This run uses the ASAP7 PDK with modified .lib files. The gates' delay, capacitance and power values were changed, so the results differ from those of the original ASAP7. The other PDK files (.lef, .gds, wire RC) are unchanged.

File: src/rtl/pin_bus_pkg.sv
// Shared pin-bus bit positions, byte-valid pattern and responder state encoding.
package pin_bus_pkg;

  localparam int REQ_BIT    = 0;
  localparam int WE_BIT     = 1;
  localparam int DPHASE_BIT = 2;
  localparam int ACK_BIT    = 0;
  localparam int ERR_BIT    = 1;

  localparam logic [7:0] OE_ALL = 8'hFF;

  typedef enum logic [1:0] {
    IDLE  = 2'd0,
    WDATA = 2'd1,
    RWAIT = 2'd2,
    ACK   = 2'd3
  } state_t;

endpackage

File: src/rtl/pin_bus_mem_responder_resp_mem.sv
// Responder RAM: DEPTH x DATA_W, synchronous write through a CPU/loader mux, asynchronous read.
module resp_mem #(
  parameter int ADDR_W = 8,
  parameter int DATA_W = 8,
  parameter int DEPTH  = 256
) (
  input  logic              clk,
  input  logic              cpu_we,
  input  logic [ADDR_W-1:0] cpu_addr,
  input  logic [DATA_W-1:0] cpu_wdata,
  input  logic              ld_we,
  input  logic [ADDR_W-1:0] ld_addr,
  input  logic [DATA_W-1:0] ld_data,
  output logic [DATA_W-1:0] rd_data,
  output logic              cpu_in_range
);

  localparam int AW = (DEPTH > 1) ? $clog2(DEPTH) : 1;

  logic              ld_in_range;
  logic              wr_en;
  logic [AW-1:0]     wr_addr;
  logic [DATA_W-1:0] wr_data;
  logic [DATA_W-1:0] mem [DEPTH];

  // A full-sized RAM has no out-of-range addresses, so skip the compare entirely.
  if (DEPTH >= (1 << ADDR_W)) begin : g_full
    assign cpu_in_range = 1'b1;
    assign ld_in_range  = 1'b1;
  end else begin : g_part
    localparam logic [ADDR_W-1:0] LIM = ADDR_W'(DEPTH);
    assign cpu_in_range = (cpu_addr < LIM);
    assign ld_in_range  = (ld_addr < LIM);
  end

  always_comb begin
    wr_en   = 1'b0;
    wr_addr = ld_addr[AW-1:0];
    wr_data = ld_data;
    if (cpu_we && cpu_in_range) begin
      wr_en   = 1'b1;
      wr_addr = cpu_addr[AW-1:0];
      wr_data = cpu_wdata;
    end else if (ld_we && ld_in_range) begin
      wr_en = 1'b1;
    end
  end

  always_ff @(posedge clk) begin
    if (wr_en) mem[wr_addr] <= wr_data;
  end

  assign rd_data = cpu_in_range ? mem[cpu_addr[AW-1:0]] : '0;

endmodule

File: src/rtl/pin_bus_mem_responder.sv
// Memory-side responder for the cpuhandler pin bus: decodes CPU requests, serves them from resp_mem.
// Optional PIN_CONTENTION_CHK_EN adds a sticky contention_err output.
module pin_bus_mem_responder
  import pin_bus_pkg::*;
#(
  parameter int ADDR_W   = 8,
  parameter int DATA_W   = 8,
  parameter int DEPTH    = 256,
  parameter int READ_LAT = 1
) (
  input  logic       clk,
  input  logic       rst_n,
  input  logic       ena,
  input  logic [7:0] cpu_uo,
  input  logic [7:0] cpu_uio_out,
  input  logic [7:0] cpu_uio_oe,
  output logic [7:0] cpu_ui,
  output logic [7:0] cpu_uio_in,
  input  logic       ld_we,
  input  logic [7:0] ld_addr,
  input  logic [7:0] ld_data,
  output logic       busy
`ifdef PIN_CONTENTION_CHK_EN
  ,
  output logic       contention_err
`endif
);

  state_t            state;
  logic [3:0]        cnt;
  logic [ADDR_W-1:0] addr_q;
  logic              we_q;
  logic [DATA_W-1:0] rdata_q;
  logic              ack_q;
  logic              err_q;
  logic [7:0]        uio_in_q;
  logic              busy_q;

  logic              req;
  logic              we;
  logic              dphase;
  logic              oe_ok;
  logic              addr_byte;
  logic              data_byte;
  logic              cpu_wr;
  logic              in_range;
  logic [DATA_W-1:0] rd_data;
  logic              unused_bits;

  assign req       = cpu_uo[REQ_BIT];
  assign we        = cpu_uo[WE_BIT];
  assign dphase    = cpu_uo[DPHASE_BIT];
  assign oe_ok     = (cpu_uio_oe == OE_ALL);
  assign addr_byte = req && !dphase && oe_ok;
  assign data_byte = req && dphase && oe_ok;
  assign cpu_wr    = ena && (state == WDATA) && data_byte;

  assign unused_bits = &{1'b0, cpu_uo[7:3]};

  // Loader access is only granted while the FSM is idle, so it never collides with a CPU write.
  resp_mem #(
    .ADDR_W (ADDR_W),
    .DATA_W (DATA_W),
    .DEPTH  (DEPTH)
  ) u_mem (
    .clk          (clk),
    .cpu_we       (cpu_wr),
    .cpu_addr     (addr_q),
    .cpu_wdata    (cpu_uio_out[DATA_W-1:0]),
    .ld_we        (ld_we && !busy_q),
    .ld_addr      (ld_addr[ADDR_W-1:0]),
    .ld_data      (ld_data[DATA_W-1:0]),
    .rd_data      (rd_data),
    .cpu_in_range (in_range)
  );

  always_ff @(posedge clk or negedge rst_n) begin
    if (!rst_n) begin
      state    <= IDLE;
      cnt      <= '0;
      ack_q    <= 1'b0;
      err_q    <= 1'b0;
      uio_in_q <= '0;
      busy_q   <= 1'b0;
    end else if (!ena) begin
      state    <= IDLE;
      ack_q    <= 1'b0;
      err_q    <= 1'b0;
      uio_in_q <= '0;
      busy_q   <= 1'b0;
    end else begin
      ack_q    <= 1'b0;
      err_q    <= 1'b0;
      uio_in_q <= '0;
      case (state)
        IDLE: begin
          if (addr_byte) begin
            busy_q <= 1'b1;
            if (we) begin
              state <= WDATA;
            end else begin
              state <= RWAIT;
              cnt   <= 4'(READ_LAT - 1);
            end
          end
        end
        WDATA: begin
          if (!req) begin
            state  <= IDLE;
            busy_q <= 1'b0;
          end else if (data_byte) begin
            state <= ACK;
          end
        end
        RWAIT: begin
          if (!req) begin
            state  <= IDLE;
            busy_q <= 1'b0;
          end else if (cnt == 4'd0) begin
            state <= ACK;
          end else begin
            cnt <= cnt - 4'd1;
          end
        end
        ACK: begin
          // Outputs lag the state by one edge; the edge that sees req low clears them.
          if (!req) begin
            state  <= IDLE;
            busy_q <= 1'b0;
          end else begin
            ack_q    <= 1'b1;
            err_q    <= !in_range;
            uio_in_q <= we_q ? 8'h00 : 8'(rdata_q);
          end
        end
        default: begin
          state  <= IDLE;
          busy_q <= 1'b0;
        end
      endcase
    end
  end

  always_ff @(posedge clk) begin
    if (ena && (state == IDLE) && addr_byte) begin
      addr_q <= cpu_uio_out[ADDR_W-1:0];
      we_q   <= we;
    end
    if ((state == RWAIT) && (cnt == 4'd0)) rdata_q <= rd_data;
  end

  always_comb begin
    cpu_ui          = '0;
    cpu_ui[ACK_BIT] = ack_q;
    cpu_ui[ERR_BIT] = err_q;
  end

  assign cpu_uio_in = uio_in_q;
  assign busy       = busy_q;

`ifdef PIN_CONTENTION_CHK_EN
  always_ff @(posedge clk or negedge rst_n) begin
    if (!rst_n) begin
      contention_err <= 1'b0;
    end else if (ack_q && !we_q && (cpu_uio_oe != 8'h00)) begin
      contention_err <= 1'b1;
    end
  end
`endif

endmodule

File: config.mk
export PLATFORM = asap7
export DESIGN_NAME = pin_bus_mem_responder
export DESIGN_NICKNAME = d
export VERILOG_FILES = /design/src/rtl/pin_bus_pkg.sv /design/src/rtl/pin_bus_mem_responder_resp_mem.sv /design/src/rtl/pin_bus_mem_responder.sv
export SDC_FILE = /design/constraint.sdc
export NUM_CORES = 2
export LEC_CHECK = 0
export ABC_AREA = 1
export BC_NLDM_LIB_FILES = /design/modified/asap7sc7p5t_AO_RVT_FF_nldm_211120.lib /design/modified/asap7sc7p5t_INVBUF_RVT_FF_nldm_220122.lib /design/modified/asap7sc7p5t_OA_RVT_FF_nldm_211120.lib /design/modified/asap7sc7p5t_SIMPLE_RVT_FF_nldm_211120.lib /design/modified/asap7sc7p5t_SEQ_RVT_FF_nldm_220123.lib
export BUFFER_PORTS_ARGS = -buffer_cell BUFx2_ASAP7_75t_R
export CAP_MARGIN = 20
export CORE_MARGIN = 1.2
export CORE_UTILIZATION = 45
export CORNER = BC
export DETAILED_ROUTE_END_ITERATION = 10
export GPL_ROUTABILITY_DRIVEN = 0
export HOLD_SLACK_MARGIN = 5.0
export SYNTH_ARGS = -nofsm -noshare
export SYNTH_HDL_FRONTEND = slang
export SYNTH_HIERARCHICAL = 1
export SYNTH_MINIMUM_KEEP_SIZE = 0
export SYNTH_SLANG_ARGS = --single-unit
File: constraint.sdc
# times in ps, capacitances in fF
create_clock -name clk -period 1046 [get_ports clk]
set_clock_uncertainty 5 [all_clocks]
set_input_delay 261.5 -clock clk [delete_from_list [all_inputs] [get_ports clk]]
set_output_delay 261.5 -clock clk [all_outputs]
set_load 2 [all_outputs]
File: asap7_excerpts/config.mk
# Excerpt of asap7/config.mk
# The design's config.mk overrides what is set with ?=.
export DONT_USE_CELLS          = *x1p*_ASAP7* *xp*_ASAP7*
export DONT_USE_CELLS          += SDF* ICG*
export IO_PLACER_H             ?= M4
export IO_PLACER_V             ?= M5
export PLACE_DENSITY ?= 0.60
export MIN_ROUTING_LAYER       ?= M2
export MIN_CLK_ROUTING_LAYER   ?= M4
export MAX_ROUTING_LAYER       ?= M7
File: asap7_excerpts/tech.lef
# Excerpt of asap7/lef/asap7_tech_1x_201209.lef
LAYER M2
  TYPE ROUTING ;
  DIRECTION HORIZONTAL ;
  WIDTH 0.018 ;
  PITCH 0.045 0.036 ;
END M2
LAYER M3
  TYPE ROUTING ;
  DIRECTION VERTICAL ;
  PITCH 0.036 ;
  WIDTH 0.018 ;
END M3
LAYER M4
  TYPE ROUTING ;
  DIRECTION HORIZONTAL ;
  PITCH 0.048 ;
  WIDTH 0.024 ;
END M4
LAYER M5
  TYPE ROUTING ;
  DIRECTION VERTICAL ;
  PITCH 0.048 ;
  WIDTH 0.024 ;
END M5
LAYER M6
  TYPE ROUTING ;
  DIRECTION HORIZONTAL ;
  PITCH 0.064 ;
  WIDTH 0.032 ;
END M6
LAYER M7
  TYPE ROUTING ;
  DIRECTION VERTICAL ;
  PITCH 0.064 ;
  WIDTH 0.032 ;
  TYPE ROUTING ;
  DIRECTION VERTICAL ;
END M7
# Excerpt of asap7/lef/asap7sc7p5t_28_R_1x_220121a.lef
SITE asap7sc7p5t
  CLASS CORE ;
  SIZE 0.054 BY 0.270 ;
END asap7sc7p5t
File: asap7_excerpts/setRC.tcl
# Excerpt of asap7/setRC.tcl
# Resistance in kohm and capacitance in fF, per um of wire. Final timing uses extracted values instead.
set_layer_rc -layer M2 -resistance 4.62311E-02 -capacitance 1.84542E-01
set_layer_rc -layer M3 -resistance 3.63251E-02 -capacitance 1.53955E-01
set_layer_rc -layer M4 -resistance 2.03083E-02 -capacitance 1.89434E-01
set_layer_rc -layer M5 -resistance 1.93005E-02 -capacitance 1.71593E-01
set_layer_rc -layer M6 -resistance 1.18619E-02 -capacitance 1.76146E-01
set_layer_rc -layer M7 -resistance 1.25311E-02 -capacitance 1.47030E-01
set_wire_rc -signal -resistance 3.23151E-02 -capacitance 1.73323E-01
set_wire_rc -clock -resistance 5.13971E-02 -capacitance 1.44549E-01
File: asap7_excerpts/modified/cells.lib
/* modified .lib (not the original values) */
/* Excerpt of the modified library that the flow read. Cells: for some kinds of gate, the type with
   the most instances after synthesis. Some cells of the worst setup path after layout are included.
   Delay tables are given for some arcs of that path, cut to the rows and columns near its slews and
   loads. Further tables are examples, with their first few index points only. All files have the
   units and conditions of the first. Everything else is left out. */
/* /design/modified/asap7sc7p5t_AO_RVT_FF_nldm_211120.lib (modified) */
library (asap7sc7p5t_AO_RVT_FF_nldm_211120) {
  delay_model : table_lookup;
  capacitive_load_unit (1,ff);
  leakage_power_unit : "1pW";
  time_unit : "1ps";
  voltage_unit : "1V";
  input_threshold_pct_fall : 50;
  input_threshold_pct_rise : 50;
  nom_voltage : 0.77;
  output_threshold_pct_fall : 50;
  output_threshold_pct_rise : 50;
  slew_lower_threshold_pct_fall : 10;
  slew_lower_threshold_pct_rise : 10;
  slew_upper_threshold_pct_fall : 90;
  slew_upper_threshold_pct_rise : 90;
  lu_table_template (delay_template_7x7_x1) {
    variable_1 : input_net_transition;
    variable_2 : total_output_net_capacitance;
  }
  power_lut_template (power_template_7x7_x1) {
    variable_1 : input_transition_time;
    variable_2 : total_output_net_capacitance;
  }
  cell (AOI21x1_ASAP7_75t_R) {
    area : 0.11664;
    leakage_power () {
      value : 50.8993;
    }
    pin (Y) {
      direction : output;
      function : "(!A1 * !B) + (!A2 * !B)";
      timing () {
        related_pin : "A1";
        timing_sense : negative_unate;
        timing_type : combinational;
        cell_rise (delay_template_7x7_x1) {
          index_1 ("40, 80, 160");
          index_2 ("0.36, 0.72, 1.44");
          values ( \
            "10.2932, 11.9785, 14.8905", \
            "13.0587, 15.2012, 18.8998", \
            "17.2687, 20.0879, 24.9498" \
          );
        }
      }
      internal_power () {
        related_pin : "B";
        when : "(!A1 * !A2)";
        rise_power (power_template_7x7_x1) {
          index_1 ("5, 10");
          index_2 ("0.36, 0.72, 1.44");
          values ( \
            "0.269584, 0.273553, 0.277678", \
            "0.265047, 0.267249, 0.271134" \
          );
        }
      }
    }
    pin (A1) {
      direction : input;
      capacitance : 1.1778;
      rise_capacitance : 1.16212;
      fall_capacitance : 1.1778;
    }
    pin (A2) {
      direction : input;
      capacitance : 1.03528;
      rise_capacitance : 1.0344;
      fall_capacitance : 1.03528;
    }
    pin (B) {
      direction : input;
      capacitance : 1.17954;
      rise_capacitance : 1.17954;
      fall_capacitance : 1.17717;
    }
  }
}
/* /design/modified/asap7sc7p5t_INVBUF_RVT_FF_nldm_220122.lib (modified) */
library (asap7sc7p5t_INVBUF_RVT_FF_nldm_211120) {
  lu_table_template (delay_template_7x7_x1) {
    variable_1 : input_net_transition;
    variable_2 : total_output_net_capacitance;
  }
  cell (BUFx2_ASAP7_75t_R) {
    area : 0.0729;
    leakage_power () {
      value : 37.4008;
    }
    pin (Y) {
      direction : output;
      function : "A";
    }
    pin (A) {
      direction : input;
      capacitance : 0.444322;
      rise_capacitance : 0.444322;
      fall_capacitance : 0.444064;
    }
  }
  cell (BUFx3_ASAP7_75t_R) {
    area : 0.08748;
    pin (Y) {
      direction : output;
      function : "A";
      timing () {
        related_pin : "A";
        timing_sense : positive_unate;
        timing_type : combinational;
        cell_fall (delay_template_7x7_x1) {
          index_1 ("5, 10, 20, 40, 80, 160, 320");
          index_2 ("23.04, 46.08");
          values ( \
            "51.943, 82.5465", \
            "54.7198, 85.3372", \
            "60.0056, 90.5907", \
            "68.505, 99.1061", \
            "80.3924, 111.064", \
            "96.9508, 127.411", \
            "121.437, 151.947" \
          );
        }
      }
    }
    pin (A) {
      direction : input;
      capacitance : 0.534005;
      rise_capacitance : 0.533892;
      fall_capacitance : 0.534005;
    }
  }
  cell (INVx1_ASAP7_75t_R) {
    area : 0.04374;
    leakage_power () {
      value : 15.3296;
    }
    pin (Y) {
      direction : output;
      function : "!A";
      timing () {
        related_pin : "A";
        timing_sense : negative_unate;
        timing_type : combinational;
        cell_rise (delay_template_7x7_x1) {
          index_1 ("10, 20, 40, 80, 160");
          index_2 ("0.72, 1.44, 2.88, 5.76, 11.52");
          values ( \
            "7.60503, 10.0883, 14.4764, 23.216, 40.5599", \
            "9.98929, 13.2878, 18.4854, 27.2296, 44.5185", \
            "13.32, 17.6941, 24.6568, 35.1999, 52.7628", \
            "17.9031, 23.9087, 33.1901, 47.3838, 68.6475", \
            "24.5788, 32.5511, 44.9175, 64.2845, 92.6863" \
          );
        }
      }
    }
    pin (A) {
      direction : input;
      capacitance : 0.50595;
      rise_capacitance : 0.505922;
      fall_capacitance : 0.50595;
    }
  }
}
/* /design/modified/asap7sc7p5t_OA_RVT_FF_nldm_211120.lib (modified) */
library (asap7sc7p5t_OA_RVT_FF_nldm_211120) {
  lu_table_template (delay_template_7x7_x1) {
    variable_1 : input_net_transition;
    variable_2 : total_output_net_capacitance;
  }
  cell (OAI21x1_ASAP7_75t_R) {
    area : 0.11664;
    leakage_power () {
      value : 70.5124;
    }
    pin (Y) {
      direction : output;
      function : "(!A1 * !A2) + (!B)";
      timing () {
        related_pin : "A1";
        timing_sense : negative_unate;
        timing_type : combinational;
        cell_rise (delay_template_7x7_x1) {
          index_1 ("5, 10, 20");
          index_2 ("0.72, 1.44, 2.88");
          values ( \
            "9.68261, 12.1159, 16.8237", \
            "11.5945, 13.9896, 18.7118", \
            "14.7852, 17.7476, 22.806" \
          );
        }
      }
    }
    pin (A1) {
      direction : input;
      capacitance : 0.991368;
      rise_capacitance : 0.991368;
      fall_capacitance : 0.979936;
    }
    pin (A2) {
      direction : input;
      capacitance : 0.863136;
      rise_capacitance : 0.862088;
      fall_capacitance : 0.863136;
    }
    pin (B) {
      direction : input;
      capacitance : 1.10311;
      rise_capacitance : 1.10262;
      fall_capacitance : 1.10311;
    }
  }
}
/* /design/modified/asap7sc7p5t_SIMPLE_RVT_FF_nldm_211120.lib (modified) */
library (asap7sc7p5t_SIMPLE_RVT_FF_nldm_250407) {
  lu_table_template (delay_template_7x7) {
    variable_1 : input_net_transition;
    variable_2 : total_output_net_capacitance;
  }
  power_lut_template (power_template_7x7) {
    variable_1 : input_transition_time;
    variable_2 : total_output_net_capacitance;
  }
  cell (AND2x4_ASAP7_75t_R) {
    area : 0.1458;
    cell_leakage_power : 85.908;
    leakage_power () {
      value : 85.908;
    }
    pin (Y) {
      direction : output;
      function : "(A * B)";
    }
    pin (A) {
      direction : input;
      capacitance : 0.834935;
      rise_capacitance : 0.834935;
      fall_capacitance : 0.818203;
    }
    pin (B) {
      direction : input;
      capacitance : 0.804602;
      rise_capacitance : 0.803174;
      fall_capacitance : 0.804602;
    }
  }
  cell (AND4x1_ASAP7_75t_R) {
    area : 0.10206;
    pin (Y) {
      direction : output;
      function : "(A * B * C * D)";
      timing () {
        related_pin : "A";
        timing_sense : positive_unate;
        timing_type : combinational;
        cell_fall (delay_template_7x7) {
          index_1 ("5, 10, 20");
          index_2 ("0.72, 1.44");
          values ( \
            "17.1229, 20.2821", \
            "19.8252, 22.987", \
            "23.9242, 27.2062" \
          );
        }
      }
    }
    pin (A) {
      direction : input;
      capacitance : 0.486617;
      rise_capacitance : 0.485727;
      fall_capacitance : 0.486617;
    }
    pin (B) {
      direction : input;
      capacitance : 0.454256;
      rise_capacitance : 0.454256;
      fall_capacitance : 0.446454;
    }
    pin (C) {
      direction : input;
      capacitance : 0.452962;
      rise_capacitance : 0.452962;
      fall_capacitance : 0.444468;
    }
    pin (D) {
      direction : input;
      capacitance : 0.466241;
      rise_capacitance : 0.466241;
      fall_capacitance : 0.457208;
    }
  }
  cell (NAND2x1_ASAP7_75t_R) {
    area : 0.08748;
    cell_leakage_power : 48.9253;
    leakage_power () {
      value : 48.9253;
    }
    pin (Y) {
      direction : output;
      function : "(!A) + (!B)";
    }
    pin (A) {
      direction : input;
      capacitance : 1.19767;
      rise_capacitance : 1.19767;
      fall_capacitance : 1.16029;
    }
    pin (B) {
      direction : input;
      capacitance : 1.19941;
      rise_capacitance : 1.19762;
      fall_capacitance : 1.19941;
    }
  }
  cell (NAND2x2_ASAP7_75t_R) {
    area : 0.1458;
    pin (Y) {
      direction : output;
      function : "(!A) + (!B)";
      timing () {
        related_pin : "A";
        timing_sense : negative_unate;
        timing_type : combinational;
        cell_rise (delay_template_7x7) {
          index_1 ("5, 10, 20, 40");
          index_2 ("2.88, 5.76");
          values ( \
            "14.7742, 20.7272", \
            "17.2953, 23.2862", \
            "22.2754, 28.5257", \
            "29.6433, 37.7937" \
          );
        }
      }
    }
    pin (A) {
      direction : input;
      capacitance : 2.32999;
      rise_capacitance : 2.32999;
      fall_capacitance : 2.26017;
    }
    pin (B) {
      direction : input;
      capacitance : 2.46615;
      rise_capacitance : 2.46192;
      fall_capacitance : 2.46615;
    }
  }
  cell (NOR2x1_ASAP7_75t_R) {
    area : 0.08748;
    cell_leakage_power : 32.111;
    leakage_power () {
      value : 32.111;
    }
    pin (Y) {
      direction : output;
      function : "(!A * !B)";
      timing () {
        related_pin : "A";
        timing_sense : negative_unate;
        timing_type : combinational;
        cell_fall (delay_template_7x7) {
          index_1 ("10, 20, 40");
          index_2 ("1.44, 2.88");
          values ( \
            "10.5849, 14.1528", \
            "13.4444, 17.3904", \
            "17.3737, 22.502" \
          );
        }
      }
      internal_power () {
        related_pin : "B";
        rise_power (power_template_7x7) {
          index_1 ("5, 10, 20");
          index_2 ("0.72, 1.44, 2.88");
          values ( \
            "0.512844, 0.524696, 0.534228", \
            "0.499667, 0.509495, 0.522448", \
            "0.497338, 0.502325, 0.510586" \
          );
        }
      }
    }
    pin (A) {
      direction : input;
      capacitance : 1.24196;
      rise_capacitance : 1.20013;
      fall_capacitance : 1.24196;
    }
    pin (B) {
      direction : input;
      capacitance : 1.25878;
      rise_capacitance : 1.25878;
      fall_capacitance : 1.25654;
    }
  }
  cell (TIEHIx1_ASAP7_75t_R) {
    area : 0.04374;
    cell_leakage_power : 0.406478;
    leakage_power () {
      value : 0.406478;
    }
    pin (H) {
      direction : output;
      function : "1";
    }
  }
  cell (XOR2x2_ASAP7_75t_R) {
    area : 0.16038;
    cell_leakage_power : 124.599;
    leakage_power () {
      value : 124.599;
    }
    pin (Y) {
      direction : output;
      function : "(A * !B) + (!A * B)";
      timing () {
        related_pin : "A";
        timing_sense : non_unate;
        timing_type : combinational;
        cell_rise (delay_template_7x7) {
          index_1 ("5, 10, 20");
          index_2 ("1.44, 2.88, 5.76");
          values ( \
            "26.0527, 28.9684, 33.9319", \
            "27.7076, 30.628, 35.5905", \
            "30.5857, 33.5086, 38.4742" \
          );
        }
      }
    }
    pin (A) {
      direction : input;
      capacitance : 0.736911;
      rise_capacitance : 0.679852;
      fall_capacitance : 0.736911;
    }
    pin (B) {
      direction : input;
      capacitance : 0.800488;
      rise_capacitance : 0.800488;
      fall_capacitance : 0.795648;
    }
  }
}
/* /design/modified/asap7sc7p5t_SEQ_RVT_FF_nldm_220123.lib (modified) */
library (asap7sc7p5t_SEQ_RVT_FF_nldm_220123) {
  lu_table_template (delay_template_7x7) {
    variable_1 : input_net_transition;
    variable_2 : total_output_net_capacitance;
  }
  power_lut_template (passive_power_template_7x1) {
    variable_1 : input_transition_time;
  }
  cell (DFFHQNx1_ASAP7_75t_R) {
    area : 0.2916;
    leakage_power () {
      value : 91.9258;
    }
    pin (QN) {
      direction : output;
      function : "IQN";
      timing () {
        related_pin : "CLK";
        timing_sense : non_unate;
        timing_type : rising_edge;
        cell_rise (delay_template_7x7) {
          index_1 ("5, 10, 20");
          index_2 ("0.72, 1.44, 2.88");
          values ( \
            "43.5438, 47.8412, 54.8674", \
            "45.5729, 49.8189, 56.8531", \
            "48.8803, 53.1803, 60.2052" \
          );
        }
      }
    }
    pin (CLK) {
      direction : input;
      capacitance : 0.584651;
      rise_capacitance : 0.579543;
      fall_capacitance : 0.584651;
      internal_power () {
        when : "(!D * !QN)";
        fall_power (passive_power_template_7x1) {
          index_1 ("5, 10, 20");
          values ( \
            "0.613148, 0.608199, 0.603794" \
          );
        }
      }
    }
    pin (D) {
      direction : input;
      capacitance : 0.695912;
      rise_capacitance : 0.695912;
      fall_capacitance : 0.693567;
    }
    ff (IQN,IQNN) {
      clocked_on : "CLK";
      next_state : "!D";
    }
  }
}
Results with the modified .lib:
# --- Use of the excerpt's cells after synthesis ---
synth_cell_usage:
  columns: ["lib_cell", "n", "total_area_um2"]
  rows:
  - ["AOI21x1", 3341, 389.694]
  - ["NOR2x1", 2647, 231.560]
  - ["INVx1", 2545, 111.318]
  - ["DFFHQNx1", 2065, 602.154]
  - ["BUFx2", 573, 41.772]
  - ["OAI21x1", 462, 53.888]
  - ["AND2x4", 162, 23.620]
  - ["NAND2x1", 93, 8.136]
  - ["BUFx3", 40, 3.499]
  - ["NAND2x2", 14, 2.041]
  - ["XOR2x2", 2, 0.321]
  - ["TIEHIx1", 2, 0.087]
  - ["AND4x1", 1, 0.102]
  - ["types not in the excerpt (24)", 1862, 259.407]
  - ["total", 13809, 1727.599]

# --- Slew, load and delay along the final worst setup path ---
# Extracted parasitics: loads include the wires, and delays are computed at the effective capacitance, not at the whole load.
layout_launch:
  kind: "input to register"
  input_arrival_ps: 261.5
layout_arcs:
  columns: ["lib_cell", "arc", "edges", "wire_delay_in_ps", "input_transition_ps", "fanout", "load_cap_fF", "cell_delay_ps", "t_out_ps"]
  rows:
  - ["BUFx2", "A -> Y", "fall -> fall", 0.0, 0.1, 2, 1.88, 21.2, 282.8]
  - ["INVx1", "A -> Y", "fall -> rise", 0.2, 13.9, 1, 1.26, 10.6, 293.6]
  - ["NOR2x1", "A -> Y", "rise -> fall", 0.1, 13.0, 1, 2.34, 13.7, 307.3]
  - ["NAND2x2", "A -> Y", "fall -> rise", 0.2, 17.4, 2, 2.97, 21.1, 328.6]
  - ["NOR2x1", "A -> Y", "rise -> fall", 0.2, 24.0, 2, 1.73, 15.0, 343.8]
  - ["AND4x1", "A -> Y", "fall -> fall", 0.1, 16.8, 1, 0.55, 21.8, 365.8]
  - ["BUFx3", "A -> Y", "fall -> fall", 0.0, 10.0, 26, 29.93, 46.0, 411.8]
  - ["INVx1", "A -> Y", "fall -> rise", 35.3, 143.9, 8, 10.00, 80.4, 527.4]
  - ["AOI21x1", "A1 -> Y", "rise -> fall", 0.5, 109.6, 7, 10.96, 48.7, 576.6]
  - ["BUFx6f", "A -> Y", "fall -> fall", 12.2, 90.2, 19, 32.58, 63.0, 651.9]
  - ["BUFx3", "A -> Y", "fall -> fall", 21.7, 90.6, 23, 32.62, 91.5, 765.1]
  - ["AOI21x1", "A1 -> Y", "fall -> rise", 9.6, 111.0, 1, 0.81, 17.6, 792.4]
layout_path_end:
  arrival_time_ps: 792.4
  required_ps: 1179.3
  setup_slack_ps: 386.9

Results with the modified .lib:
==> flow_summary.json <==
{
  "start_util_pct": 45.3,
  "worstPathRequired_ps": 1179,
  "ant_nets": 0,
  "m4_length_um": 2470,
  "setup_viol": 0,
  "ctsResizeCount": 0,
  "tns_ps": 0,
  "clock-sinks": 2082,
  "antennaDiodeCount": 0,
  "die_area_sq_um": 4140,
  "finalHoldViolCount": 0,
  "synth_ff_type": "DFFHQNx1",
  "max_stage_delay_ps": 91,
  "worstPathArrival_ps": 792,
  "wl_m3_um": 16900,
  "clockBufferDepth": 4,
  "pwr_density_cell_nw_per_um2": 4270,
  "grt_pass1_wl_um": 52900,
  "critical_path.slowest_cell": "BUFx3",
  "track_usage_pct": 10.2,
  "syn_avg_cell_area_sq_um": 0.125,
  "period_minus_slack_ps": 659,
  "drc_errors": 0,
  "rsz0062_at_grt": "no",
  "clock_latency_ps": 164,
  "hold_path.class": "flop to flop",
  "vias": 103000,
  "numCtsBuffers": 149,
  "max_freq_mhz": 1520,
  "cts_tree": "done",
  "postCtsSetupRepairBufs": 0,
  "cap_violations": 0,
  "final_core_util_pct": 44.1,
  "criticalPathCategory": "input port to flop",
  "num-nets-final": 13100,
  "crit_path_start_kind": "input port",
  "io-pin-count": 61,
  "grt_pass1_vias": 88100,
  "rows": 228,
  "peakVddDrop_v": 0.00178,
  "path_cells": "BUFx2 -> INVx1 -> NOR2x1 -> NAND2x2 -> NOR2x1 -> AND4x1 -> BUFx3 -> INVx1 -> AOI21x1 -> BUFx6f -> BUFx3 -> AOI21x1",
  "status": "finished, final reports clean",
  "viasPerCell": 7.46,
  "m2Wirelength_um": 16000,
  "period_share_pct": 63.0,
  "cts_max_level": 4,
  "final_cell_mix": "3,341 x AOI21x1, 2,647 x NOR2x1, 2,534 x INVx1",
  "dp_hpwl_um": 22200,
  "ys_seq_elements": 2082,
  "crit_path_end_kind": "flop",
  "drive_above_1_share_pct": 8.75,
  "cts-root-buf": "BUFx16f",
  "yosys_warnings": 33,
  "async_flop_share_pct": 0.817,
  "drv_slew": 0,
  "first_pass_iters": 4,
  "core-area_sq_um": 3810,
  "final_common_cell": "AOI21x1",
  "drt_iter0_drc": 1454,
  "cp_max_fo": 26,
  "postCtsHoldBufs": 0,
  "finalWirelength_um": 35900,
  "overflow": 0,
  "p_leak_uw": 0.626,
  "maxSlewHeadroom_pct": 5.84,
  "netlist_area_sq_um": 1730,
  "syn_inst": 13800,
  "synthToLayoutAreaGrowth_pct": -2.80,
  "die_h_um": 64.4,
  "clkSlewWorstSetupHoldPaths_ps": 20,
  "worst_pin_slew_ps": 301,
  "io_buffers": 49,
  "ys_seq_area_share_pct": 35.2,
  "wire_per_inst_um": 2.60,
  "yosysUniqueCellTypes": 37,
  "die_w_um": 64.4,
  "grt_max_degree": 82
}
sequential cells by signal, indices dropped and copies added (netlist names):
signal,cells
err_q,1
u_mem/mem,2048
ack_q,1
rdata_q,8
state,2
we_q,1
busy,1
addr_q,8
cpu_uio_in,8
cnt,4
synth_stat cells, types with 6 or more instances:
master | count | share of area, %
AND2x2 | 115 | 0.58
AND2x4 | 162 | 1.4
AND3x1 | 14 | 0.071
AO21x1 | 693 | 3.5
AO21x2 | 7 | 0.041
AOI211x1 | 9 | 0.091
AOI21x1 | 3341 | 23
AOI22x1 | 64 | 0.54
BUFx12f | 388 | 5.9
BUFx2 | 573 | 2.4
BUFx3 | 40 | 0.20
BUFx4 | 19 | 0.11
BUFx4f | 74 | 0.50
BUFx5 | 35 | 0.24
BUFx6f | 109 | 0.92
DFFASRHQNx1 | 17 | 0.37
DFFHQNx1 | 2065 | 35
INVx1 | 2545 | 6.4
INVx2 | 8 | 0.027
INVx4 | 6 | 0.030
NAND2x1 | 93 | 0.47
NAND2x2 | 14 | 0.12
NOR2x1 | 2647 | 13
NOR2x2 | 105 | 0.89
OA21x2 | 182 | 1.1
OAI21x1 | 462 | 3.1
cell type report:
cell class	instances	area (sq um)
clock buffers	199	73.2
clock inverters	58	6.37
fillers	19000	2130
inverters	2565	113
multi-input cells	7921	828
flip-flops and latches	2082	609
well taps	686	20.0
tie cells	24	1.05
repair buffers	267	28.4
worst paths after layout:
kind	endpoint	from	cells after the start	slack [ps]
max	u_mem/mem[7][2]$_DFFE_PP_	cpu_uio_oe[3]	12	387
min	u_mem/mem[72][4]$_DFFE_PP_	u_mem/mem[72][4]$_DFFE_PP_	3	49
max reg2reg	rdata_q[7]$_DFFE_PP_	addr_q[0]$_DFFE_PP_	14	400
min reg2reg	u_mem/mem[72][4]$_DFFE_PP_	u_mem/mem[72][4]$_DFFE_PP_	3	49
max in group asynchronous	cpu_uio_in[0]$_DFF_PN0_	rst_n	1	892
min in group asynchronous	err_q$_DFF_PN0_	rst_n	1	113
critical path, delay by kind of cell:
kind                   cells  cell delay [ps]
buffers and inverters      6              313
and+or+nand+nor            4               72
AOI/OAI and AO/OA          2               66
layer usage:
| layer | share of wire (%) | global-route usage (%) |
|---|---|---|
| M7 | 0 | 0 |
| M6 | 0.0056 | 0 |
| M5 | 1.5 | 1.17 |
| M4 | 6.9 | 1.39 |
| M3 | 47 | 20.3 |
| M2 | 45 | 26.9 |
cells by family (layout without fill, tap and decap cells):
logic type / after synthesis / count (layout) / synth area share (%)
AOI/OAI and AO/OA: 4764 / 4764 / 31.0
and+or+nand+nor: 3155 / 3155 / 16.9
other: 3 / 24 / 0.00760
xor gates and xnor gates: 2 / 2 / 0.0186
DFF: 2082 / 2082 / 35.2
buffers and inverters: 3803 / 3089 / 16.8
report_power, final:
part	internal (uW)	switching, uW	leakage [uW]
clock network	1810	1230	0.0346
logic	433	724	0.385
registers	2850	115	0.207
metrics by stage:
stage | setup slack (ps) | hold slack [ps] | total power [uW] | instance area, sq um | std cells
6_report | 387 | 48.7 | 7170 | 1680 | 13800
5_1_grt | 387 | 50.6 | 7370 | 1680 | 13800
4_1_cts | 431 | 49.0 | 7200 | 1680 | 13800
3_5_place_dp | 250 | 48.1 | 4220 | 1600 | 13500
3_3_place_gp | 246 | 48.0 | 4210 | 1600 | 13500
2_1_floorplan | 387 | 47.1 | 4100 | 1730 | 13800
Note: power is estimated with default switching activity, not from simulation.
